===== config.mk =====
export PLATFORM = asap7
export DESIGN_NAME = enc_8b10b_tx_flat
export DESIGN_NICKNAME = d
export VERILOG_FILES = /design/src/rtl/enc_8b10b_pkg.sv /design/src/rtl/enc_8b10b_tx_if.sv /design/src/rtl/enc_8b10b_core.sv /design/src/rtl/enc_8b10b_tx.sv /design/src/flat_wrapper.sv
export SDC_FILE = /design/constraint.sdc
export NUM_CORES = 1
export LEC_CHECK = 0
export BUFFER_PORTS_ARGS = -buffer_cell BUFx2_ASAP7_75t_R
export CORE_ASPECT_RATIO = 0.7
export CORE_MARGIN = 0.75
export CORE_UTILIZATION = 38
export CORNER = BC
export DETAILED_ROUTE_END_ITERATION = 7
export SLEW_MARGIN = 0
export SYNTH_ARGS = -nofsm -noshare
export SYNTH_HDL_FRONTEND = slang
export SYNTH_HIERARCHICAL = 1
export SYNTH_MINIMUM_KEEP_SIZE = 0
export SYNTH_SLANG_ARGS = --single-unit

===== constraint.sdc =====
# times in ps, capacitances in fF
create_clock -name clk -period 280 [get_ports clk]
set_clock_uncertainty 5 [all_clocks]
set_input_delay 56 -clock clk [delete_from_list [all_inputs] [get_ports clk]]
set_output_delay 56 -clock clk [all_outputs]
set_load 0.5 [all_outputs]

===== src/rtl/enc_8b10b_pkg.sv =====
// enc_8b10b_pkg: shared types, constants and code tables for the 8b/10b transmit encoder.
//   Sub-block tables are written in transmission-letter order (MSB = first letter, i.e.
//   'a' for the 6b block and 'f' for the 4b block) so they read like the published tables.
//   rev6()/rev4() map them onto the dataout bit order (bit0 = a ... bit9 = j).
package enc_8b10b_pkg;

  typedef logic [7:0] data_byte_t;
  typedef logic [9:0] code_t;

  // Kind of request held in stage 1.
  typedef enum logic [1:0] {
    ReqBubble,
    ReqSym,
    ReqIdle
  } req_e;

  localparam data_byte_t IDLE_CODE = 8'hBC;
  localparam code_t      K28_5_RDN = 10'h17C;
  localparam code_t      K28_5_RDP = 10'h283;

  // K28 6b sub-block taken from the RD- comma, converted to letter order.
  localparam logic [5:0] K28_6B_RDN = 6'b001111;

  // D.x.7 primary and alternate 4b codes (RD- column, letter order fghj).
  localparam logic [3:0] P7_4B_RDN = 4'b1110;
  localparam logic [3:0] A7_4B_RDN = 4'b0111;

  // 5b/6b table, RD- column, abcdei.
  function automatic logic [5:0] d6_rdn(input logic [4:0] x);
    logic [5:0] c;
    unique case (x)
      5'd0:    c = 6'b100111;
      5'd1:    c = 6'b011101;
      5'd2:    c = 6'b101101;
      5'd3:    c = 6'b110001;
      5'd4:    c = 6'b110101;
      5'd5:    c = 6'b101001;
      5'd6:    c = 6'b011001;
      5'd7:    c = 6'b111000;
      5'd8:    c = 6'b111001;
      5'd9:    c = 6'b100101;
      5'd10:   c = 6'b010101;
      5'd11:   c = 6'b110100;
      5'd12:   c = 6'b001101;
      5'd13:   c = 6'b101100;
      5'd14:   c = 6'b011100;
      5'd15:   c = 6'b010111;
      5'd16:   c = 6'b011011;
      5'd17:   c = 6'b100011;
      5'd18:   c = 6'b010011;
      5'd19:   c = 6'b110010;
      5'd20:   c = 6'b001011;
      5'd21:   c = 6'b101010;
      5'd22:   c = 6'b011010;
      5'd23:   c = 6'b111010;
      5'd24:   c = 6'b110011;
      5'd25:   c = 6'b100110;
      5'd26:   c = 6'b010110;
      5'd27:   c = 6'b110110;
      5'd28:   c = 6'b001110;
      5'd29:   c = 6'b101110;
      5'd30:   c = 6'b011110;
      default: c = 6'b101011;
    endcase
    return c;
  endfunction

  // 3b/4b data table, RD- column, fghj (y = 7 is the primary P7 code).
  function automatic logic [3:0] d4_rdn(input logic [2:0] y);
    logic [3:0] c;
    unique case (y)
      3'd0:    c = 4'b1011;
      3'd1:    c = 4'b1001;
      3'd2:    c = 4'b0101;
      3'd3:    c = 4'b1100;
      3'd4:    c = 4'b1101;
      3'd5:    c = 4'b1010;
      3'd6:    c = 4'b0110;
      default: c = P7_4B_RDN;
    endcase
    return c;
  endfunction

  // 3b/4b control table, RD- column, fghj. Every entry is complemented at RD+,
  // balanced ones included, which is what makes K28.y differ from D28.y.
  function automatic logic [3:0] k4_rdn(input logic [2:0] y);
    logic [3:0] c;
    unique case (y)
      3'd0:    c = 4'b1011;
      3'd1:    c = 4'b0110;
      3'd2:    c = 4'b1010;
      3'd3:    c = 4'b1100;
      3'd4:    c = 4'b1101;
      3'd5:    c = 4'b0101;
      3'd6:    c = 4'b1001;
      default: c = A7_4B_RDN;
    endcase
    return c;
  endfunction

  function automatic logic is_legal_k(input data_byte_t b);
    logic [4:0] x;
    x = b[4:0];
    return (x == 5'd28) ||
           ((b[7:5] == 3'd7) && ((x == 5'd23) || (x == 5'd27) || (x == 5'd29) || (x == 5'd30)));
  endfunction

  function automatic logic [5:0] rev6(input logic [5:0] v);
    logic [5:0] r;
    for (int i = 0; i < 6; i++) r[i] = v[5-i];
    return r;
  endfunction

  function automatic logic [3:0] rev4(input logic [3:0] v);
    logic [3:0] r;
    for (int i = 0; i < 4; i++) r[i] = v[3-i];
    return r;
  endfunction

endpackage


===== src/rtl/enc_8b10b_tx_if.sv =====
// enc_8b10b_tx_if: request/symbol bundle of the 8b/10b transmit encoder.
//   Request (master -> slave): ena, datain[7:0], kin, idle_ins, rdforce, rdin.
//   Symbol  (slave -> master): valid, dataout[9:0], kout, idle, kerr, rdout.
interface enc_8b10b_tx_if;
  import enc_8b10b_pkg::*;

  logic       ena;
  data_byte_t datain;
  logic       kin;
  logic       idle_ins;
  logic       rdforce;
  logic       rdin;

  logic       valid;
  code_t      dataout;
  logic       kout;
  logic       idle;
  logic       kerr;
  logic       rdout;

  modport master (
    output ena, datain, kin, idle_ins, rdforce, rdin,
    input  valid, dataout, kout, idle, kerr, rdout
  );

  modport slave (
    input  ena, datain, kin, idle_ins, rdforce, rdin,
    output valid, dataout, kout, idle, kerr, rdout
  );

endinterface


===== src/rtl/enc_8b10b_core.sv =====
// enc_8b10b_core: combinational 8b/10b symbol encoder.
//   byte_i  : byte to encode ([7:5] = y, [4:0] = x)
//   k_i     : encode as control character
//   rd_i    : running disparity before the symbol (0 = RD-, 1 = RD+)
//   code_o  : 10-bit symbol, bit0 = a ... bit5 = i, bit6 = f ... bit9 = j
//   rd_o    : running disparity after the symbol
//   kerr_o  : k_i set with a byte outside the legal control set (encoded as data)
module enc_8b10b_core
  import enc_8b10b_pkg::*;
(
  input  data_byte_t byte_i,
  input  logic       k_i,
  input  logic       rd_i,
  output code_t      code_o,
  output logic       rd_o,
  output logic       kerr_o
);

  logic [4:0] x;
  logic [2:0] y;
  logic       use_k, is_k28, is_d7, alt7;
  logic       bal6, bal4, compl4, rd6;
  logic [5:0] six_n, six;
  logic [3:0] four_n, four;

  assign x = byte_i[4:0];
  assign y = byte_i[7:5];

  always_comb begin
    kerr_o = k_i & ~is_legal_k(byte_i);
    use_k  = k_i & ~kerr_o;
    is_k28 = use_k && (x == 5'd28);
    // Legal K with x != 28 never has x == 7, so this only catches data-encoded D.7.
    is_d7  = !is_k28 && (x == 5'd7);

    six_n  = is_k28 ? K28_6B_RDN : d6_rdn(x);
    bal6   = ($countones(six_n) == 3);
    // D.7 is balanced yet still has distinct RD-/RD+ forms.
    six    = (rd_i && (!bal6 || is_d7)) ? ~six_n : six_n;
    rd6    = rd_i ^ ~bal6;

    // Alternate 7 avoids a run of five equal bits across the sub-block boundary.
    alt7   = (!rd6 && ((x == 5'd17) || (x == 5'd18) || (x == 5'd20))) ||
             ( rd6 && ((x == 5'd11) || (x == 5'd13) || (x == 5'd14)));

    if (use_k) begin
      four_n = k4_rdn(y);
    end else if (y == 3'd7) begin
      four_n = alt7 ? A7_4B_RDN : P7_4B_RDN;
    end else begin
      four_n = d4_rdn(y);
    end
    bal4   = ($countones(four_n) == 2);
    // D.x.3 is balanced but RD-dependent; control codes always flip at RD+.
    compl4 = use_k || !bal4 || (y == 3'd3);
    four   = (rd6 && compl4) ? ~four_n : four_n;
    rd_o   = rd6 ^ ~bal4;

    code_o = {rev4(four), rev6(six)};
  end

endmodule


===== src/rtl/enc_8b10b_tx.sv =====
// enc_8b10b_tx: two-stage 8b/10b transmit encoder with running disparity and idle insertion.
//   clk     : clock, rising edge
//   reset_n : asynchronous reset, active high
//   bus     : request inputs and registered symbol outputs (see enc_8b10b_tx_if)
// Stage 1 registers the request; stage 2 encodes it and registers the symbol. The RD
// register feeds straight back into stage 2, so back-to-back symbols chain correctly.
module enc_8b10b_tx
  import enc_8b10b_pkg::*;
(
  input logic             clk,
  input logic             reset_n,
  enc_8b10b_tx_if.slave   bus
);

  // Stage 1
  req_e       req_d, req_q;
  data_byte_t byte_d, byte_q;
  logic       kin_d, kin_q;
  logic       force_d, force_q;
  logic       rdin_d, rdin_q;

  // Stage 2 (rd_q is both the RD register and the rdout output)
  logic       valid_d, valid_q;
  code_t      code_d, code_q;
  logic       kout_d, kout_q;
  logic       idle_d, idle_q;
  logic       kerr_d, kerr_q;
  logic       rd_d, rd_q;

  code_t      core_code;
  logic       core_rd, core_kerr, rd_cur;

  always_comb begin
    req_d   = ReqBubble;
    byte_d  = byte_q;
    kin_d   = kin_q;
    force_d = force_q;
    rdin_d  = rdin_q;
    if (bus.ena) begin
      req_d   = ReqSym;
      byte_d  = bus.datain;
      kin_d   = bus.kin;
      force_d = bus.rdforce;
      rdin_d  = bus.rdin;
    end else if (bus.idle_ins) begin
      req_d   = ReqIdle;
      byte_d  = IDLE_CODE;
      kin_d   = 1'b1;
      force_d = 1'b0;
      rdin_d  = 1'b0;
    end
  end

  assign rd_cur = force_q ? rdin_q : rd_q;

  enc_8b10b_core u_core (
    .byte_i (byte_q),
    .k_i    (kin_q),
    .rd_i   (rd_cur),
    .code_o (core_code),
    .rd_o   (core_rd),
    .kerr_o (core_kerr)
  );

  // Bubbles hold every output and the RD register; only valid drops.
  always_comb begin
    valid_d = 1'b0;
    code_d  = code_q;
    kout_d  = kout_q;
    idle_d  = idle_q;
    kerr_d  = kerr_q;
    rd_d    = rd_q;
    if (req_q != ReqBubble) begin
      valid_d = 1'b1;
      code_d  = core_code;
      kout_d  = kin_q & ~core_kerr;
      idle_d  = (req_q == ReqIdle);
      kerr_d  = core_kerr;
      rd_d    = core_rd;
    end
  end

  always_ff @(posedge clk or posedge reset_n) begin
    if (reset_n) begin
      req_q   <= ReqBubble;
      byte_q  <= '0;
      kin_q   <= 1'b0;
      force_q <= 1'b0;
      rdin_q  <= 1'b0;
      valid_q <= 1'b0;
      code_q  <= '0;
      kout_q  <= 1'b0;
      idle_q  <= 1'b0;
      kerr_q  <= 1'b0;
      rd_q    <= 1'b0;
    end else begin
      req_q   <= req_d;
      byte_q  <= byte_d;
      kin_q   <= kin_d;
      force_q <= force_d;
      rdin_q  <= rdin_d;
      valid_q <= valid_d;
      code_q  <= code_d;
      kout_q  <= kout_d;
      idle_q  <= idle_d;
      kerr_q  <= kerr_d;
      rd_q    <= rd_d;
    end
  end

  assign bus.valid   = valid_q;
  assign bus.dataout = code_q;
  assign bus.kout    = kout_q;
  assign bus.idle    = idle_q;
  assign bus.kerr    = kerr_q;
  assign bus.rdout   = rd_q;

endmodule


===== src/flat_wrapper.sv =====
// flat-port wrapper written by rule: the top's interface ports become plain ports
module enc_8b10b_tx_flat import enc_8b10b_pkg::*;
  (clk, reset_n, bus_ena, bus_datain, bus_kin, bus_idle_ins, bus_rdforce, bus_rdin, bus_valid, bus_dataout, bus_kout, bus_idle, bus_kerr, bus_rdout);
  enc_8b10b_tx_if bus_i ();
  input logic clk;
  input logic reset_n;
  input wire logic [$bits(bus_i.ena)-1:0] bus_ena;
  input wire logic [$bits(bus_i.datain)-1:0] bus_datain;
  input wire logic [$bits(bus_i.kin)-1:0] bus_kin;
  input wire logic [$bits(bus_i.idle_ins)-1:0] bus_idle_ins;
  input wire logic [$bits(bus_i.rdforce)-1:0] bus_rdforce;
  input wire logic [$bits(bus_i.rdin)-1:0] bus_rdin;
  output wire logic [$bits(bus_i.valid)-1:0] bus_valid;
  output wire logic [$bits(bus_i.dataout)-1:0] bus_dataout;
  output wire logic [$bits(bus_i.kout)-1:0] bus_kout;
  output wire logic [$bits(bus_i.idle)-1:0] bus_idle;
  output wire logic [$bits(bus_i.kerr)-1:0] bus_kerr;
  output wire logic [$bits(bus_i.rdout)-1:0] bus_rdout;
  assign bus_i.ena = bus_ena;
  assign bus_i.datain = bus_datain;
  assign bus_i.kin = bus_kin;
  assign bus_i.idle_ins = bus_idle_ins;
  assign bus_i.rdforce = bus_rdforce;
  assign bus_i.rdin = bus_rdin;
  assign bus_valid = bus_i.valid;
  assign bus_dataout = bus_i.dataout;
  assign bus_kout = bus_i.kout;
  assign bus_idle = bus_i.idle;
  assign bus_kerr = bus_i.kerr;
  assign bus_rdout = bus_i.rdout;
  enc_8b10b_tx u_core (.clk(clk), .reset_n(reset_n), .bus(bus_i));
endmodule

==> impl_metrics.json, run 1 <==
{
  "status": "finished, final reports clean",
  "synth-compound-area-share_pct": 26.0,
  "period_needed_ps": 277,
  "io_buffers": 29,
  "yosys.area_share.adder_pct": 0.860,
  "netlist_area_sq_um": 30.5,
  "first_pass_iters": 4,
  "multi_input_area_sq_um": 16.5,
  "grt_first_pass_wirelength_microns": 917,
  "holdBufCountCts": 0,
  "wirelength_m2_microns": 261,
  "p_leak_nw": 19.7,
  "dpl.hpwl_microns": 431,
  "worstPathMaxFanout": 5,
  "diodes": 0,
  "rsz0062_at_grt": "yes",
  "io_pins": 30,
  "fmax_mhz": 3610,
  "yosysSeqAreaShare_pct": 34.8,
  "dieArea_sq_um": 110,
  "yosysMostFrequentCell": "INVx1",
  "ant_nets": 0,
  "yosys-top-cells-area": "DFFASRHQNx1 35%, OA21x2 7.4%, NOR2x1 6.0%",
  "period_share_pct": 98.9,
  "start_util_pct": 39.2,
  "drt_iter0_markers": 42,
  "grt_pass1_vias": 1943,
  "arrival_ps": 310,
  "synth_comb_area_leader": "compound AO/OA/AOI/OAI gates",
  "synthXorXnorAreaFrac_pct": 6.30,
  "tightest_slew_ps": 175,
  "grt_max_degree": 29,
  "finalHoldViolCount": 0,
  "setup_violations": 0,
  "clkSlewWorstSetupHoldPaths_ps": 24,
  "vias": 2319,
  "ys_ff_latch": 28,
  "routed_wl_microns": 561,
  "place.gp.congestion": 0.583,
  "synthCells": 241,
  "final_net_count": 332,
  "synthDistinctLibCells": 36,
  "syn2layout_area_growth_pct": 22.4,
  "cts_buffers": 3,
  "track_usage_pct": 6.45,
  "start_kind": "flip-flop",
  "synthSimpleGateAreaFrac_pct": 21.0,
  "async_reset_ff_share_pct": 100,
  "peakVddDrop_uv": 5210,
  "required_ps": 314,
  "synth_top_area_share_pct": 34.8,
  "min_path_type": "input port to flip-flop",
  "drv_cap": 0,
  "power_density_nw_per_um2": 15500,
  "maxSlewHeadroom_pct": 45.2,
  "synth_top_cell_by_area": "DFFASRHQNx1",
  "m4WireLength_microns": 52,
  "viasPerCell": 6.27,
  "hold_ws_ps": 13.3,
  "cts_buffer_depth": 2,
  "coreArea_sq_um": 77.9,
  "die_h_microns": 9.00,
  "dp.cells": 359,
  "stdcell_count": 370,
  "grt_overflow": 0,
  "final_max_slew_viol_count": 0,
  "fillCellCount": 407,
  "drc": 0,
  "synth_ff_type": "DFFASRHQNx1",
  "drive_gt1_share_pct": 40.8,
  "fin_util_pct": 48.0,
  "synth-warning-count": 34,
  "rows": 27,
  "wire_per_inst_microns": 1.52,
  "seq_area_sq_um": 10.6,
  "cp-end-kind": "flip-flop",
  "clock_latency_ps": 42,
  "root_buffer": "BUFx4",
  "die_w_microns": 12.2,
  "cts_sinks": 28,
  "wl_m3_microns": 243,
  "critical_path_class": "flip-flop to flip-flop",
  "avgSynthCellArea_sq_um": 0.127,
  "h-tree-depth": 1,
  "ys_top_cells_by_count": "36 x INVx1, 28 x DFFASRHQNx1, 22 x OA21x2",
  "tritoncts": "done"
}
timing repair:
action / CTS / global route
setup buffers: 0 / 7
setup endpoints to repair: 0 / 3
hold endpoints to repair: 0 / 0
gates resized for setup: 0 / 8
cell usage in the layout (no fill, tap or decap), drive strengths merged:
master,n
AND4,5
AND2,3
OA222,1
OR4,5
AO32,1
XOR2,3
TIEHI,28
AO21,23
AOI21,1
DFFASRHQN,28
AND3,13
OR3,13
INV,37
AO22,1
AO221,3
OR5,2
OAI21,15
NAND2,7
MAJ,2
AOI211,1
BUF,65
OA211,6
OR2,1
XNOR2,9
NOR2,21
OA21,22
worst max-delay path, cell delays in order, from the launching register on:
cell and delay [ps]:
DFFASRHQNx1 45, INVx2 11, OA211x2 29, OA21x2 17, OR4x2 35, XOR2x2 31, AND4x1 25, OAI21x1 11
AO32x1 22, AO221x2 23, AO21x2 17
cell families (layout without fill, tap and decap cells):
logic type | after synthesis | after routing
flops | 28 | 28
xor+xnor | 12 | 12
fa+ha+maj | 2 | 2
compound gates | 74 | 74
simple gates | 70 | 70
buf+inv | 54 | 102
other cells | 1 | 28
path summary, 6_finish.rpt:
path,from,end,depth (start not counted),slack [ps]
setup reg to reg,u_core/byte_q[4],u_core/bus.dataout[7],10,3
hold reg to reg,u_core/req_q[0],u_core/bus.idle,1,43
min in group asynchronous,reset_n,u_core/bus.dataout[8],2,50
max in group asynchronous,reset_n,u_core/bus.rdout,2,192
hold / removal,bus_ena,u_core/req_q[0],1,13
setup / recovery,u_core/byte_q[4],u_core/bus.dataout[7],10,3
layer usage:
| layer | global-route usage [%] | part of all wire, % |
|---|---|---|
| M2 | 17.0 | 47 |
| M6 | 0 | 0 |
| M3 | 11.3 | 43 |
| M7 | 0 | 0 |
| M5 | 0.751 | 0.71 |
| M4 | 2.41 | 9.3 |
area by class of cell:
class | count | area share (%)
Clock buffer | 4 | 1.29
Timing Repair Buffer | 61 | 13.9
Tap cell | 54 | 4.21
Tie cell | 28 | 3.28
Sequential cell | 28 | 28.4
Multi-Input combinational cell | 158 | 44.3
Inverter | 37 | 4.64
per-stage QoR:
stage	cell area, sq um	setup slack (ps)	TNS [ps]	power [mW]
5_1_grt	37.4	-2.79	-2.79	0.601
3_3_place_gp	36.1	6.00	0	0.484
3_5_place_dp	36.1	4.38	0	0.485
2_1_floorplan	31.7	-5.83	-5.83	0.418
6_report	37.4	3.10	0	0.578
4_1_cts	36.6	0.968	0	0.571
registers in the layout, summed over array words and instances, names as in the netlist:
register and count:
u_core/req_q 2, u_core/bus.kout 1, u_core/byte_q 8, u_core/bus.idle 1, u_core/bus.valid 1, u_core/bus.rdout 1, u_core/force_q 1, u_core/bus.kerr 1
u_core/kin_q 1, u_core/rdin_q 1, u_core/bus.dataout 10
power by group:
group | internal, mW | switching, mW
Combinational | 0.171 | 0.128
Clock | 0.0420 | 0.0455
Sequential | 0.169 | 0.0226
Power figures use the tool's default switching activity.
==> run 2, diff against run 1 <==
Settings changed: CORE_UTILIZATION 38 to 53, PLACE_DENSITY from default to 0.78.
==> impl_metrics.json, run 2 (synthesis gave the netlist of run 1 again) <==
{
  "status": "finished, final reports clean",
  "dieArea_sq_um": 83.0,
  "wire_per_inst_microns": 1.54,
  "busiest_layer": "M2",
  "grtUsagem2_pct": 21.4,
  "dpl.hpwl_microns": 410,
  "root_buffer": "BUFx2",
  "cts_buffers": 3,
  "period_needed_ps": 279,
  "clkSlewWorstSetupHoldPaths_ps": 34,
  "clock_latency_ps": 38,
  "worstPathMaxFanout": 5,
  "peakVddDrop_uv": 6270,
  "maxSlewHeadroom_pct": 45.6,
  "layout_common_cells": "33 x BUFx2, 30 x BUFx3, 29 x INVx1, 28 x DFFASRHQNx1, 28 x TIEHIx1",
  "cts_sinks": 28,
  "ant_nets": 0,
  "io_buffers": 29,
  "grt_overflow": 0,
  "die_h_microns": 7.85,
  "dp.cells": 352,
  "syn2layout_area_growth_pct": 22.9,
  "arrival_ps": 311,
  "h-tree-depth": 1,
  "drive_gt1_share_pct": 41.7,
  "io_pins": 30,
  "viasPerCell": 6.43,
  "holdBufCountCts": 0,
  "grt_use_m3_pct": 16.8,
  "grt_first_pass_wirelength_microns": 926,
  "critical_path_class": "flip-flop to flip-flop",
  "drv_cap": 0,
  "tritoncts": "done",
  "tightest_slew_ps": 174,
  "grt_max_degree": 29,
  "start_util_pct": 54.5,
  "period_share_pct": 99.7,
  "power_density_nw_per_um2": 15300,
  "vias": 2361,
  "min_path_type": "input port to flip-flop",
  "fillCellCount": 313,
  "first_pass_iters": 3,
  "largest_reg_flops": 10,
  "track_usage_pct": 8.58,
  "cts_buffer_depth": 2,
  "grt_pass1_vias": 2110,
  "required_ps": 312,
  "p_leak_nw": 20.0,
  "multi_input_area_sq_um": 16.7,
  "rows": 23,
  "rsz0062_at_grt": "yes",
  "hold_ws_ps": 15.0,
  "fmax_mhz": 3580,
  "finalHoldViolCount": 0,
  "coreArea_sq_um": 56.0,
  "seq_area_sq_um": 10.6,
  "fin_area_sq_um": 37.5,
  "drc": 0,
  "routed_wl_microns": 565,
  "final_max_slew_viol_count": 0,
  "cp-end-kind": "flip-flop",
  "dpl_cell_area_sq_um": 36.0,
  "m4_usage_pct": 2.65,
  "setup_violations": 0,
  "final_net_count": 337,
  "die_w_microns": 10.6,
  "diodes": 0,
  "place.gp.congestion": 0.572,
  "drt_iter0_markers": 39,
  "stdcell_count": 367,
  "layout_commonest_cell": "BUFx2",
  "fin_util_pct": 67.0,
  "start_kind": "flip-flop"
}
-- run 2: power breakdown --
part,leakage (nW),switching [mW],total [mW],internal [mW]
clock,0.283,0.0444,0.0753,0.0309
combinational,16.4,0.130,0.307,0.177
sequential,3.32,0.0221,0.191,0.169
total,20.0,0.196,0.573,0.377
-- run 2: worst paths after layout --
check | start | endpoint | slack (ps) | depth (start not counted)
max | u_core/byte_q[1] | u_core/bus.dataout[7] | 0.9 | 10
min | bus_ena | u_core/req_q[0] | 15 | 1
max reg2reg | u_core/byte_q[1] | u_core/bus.dataout[7] | 0.9 | 10
min reg2reg | u_core/req_q[0] | u_core/bus.idle | 43 | 1
max in group asynchronous | reset_n | u_core/byte_q[4] | 188 | 2
min in group asynchronous | reset_n | u_core/bus.kout | 50 | 2
-- run 2: area by class of cell --
type,instances,area share (%)
timing repair buffer,65,14.8
tap,46,3.57
clock buffer,4,1.05
inverter,37,4.66
multi-input combinational,159,44.4
tie,28,3.26
sequential,28,28.3
-- run 2: per-stage QoR --
stage	setup TNS (ps)	total power [mW]	setup slack, ps
after floorplan	-5.83	0.418	-5.83
after global placement	0	0.482	3.53
after detailed placement	-1.58	0.485	-1.58
after CTS	0	0.567	0.262
after global routing	-5.45	0.594	-5.45
final	0	0.573	0.930
-- run 2: critical path: stages (launching register included) --
cell         delay (ps)
DFFASRHQNx1          53
INVx2                14
INVx1                11
OA211x2              29
OR4x2                34
XOR2x2               32
AND4x1               25
OAI21x1              11
AO32x1               23
AO221x2              23
AO21x2               17
-- run 2: per-layer routing --
metal	part of all wire [%]	wire [microns]
M2	44	247
M3	48	269
M4	8.0	45
M5	0.35	2
M6	0	0
M7	0	0
-- run 2: what timing repair did --
action	4_1_cts	5_1_grt
gates resized for setup	7	3
endpoints found under the setup margin	2	3
pin swaps	1	3
cloned	1	1
setup buffers	4	5
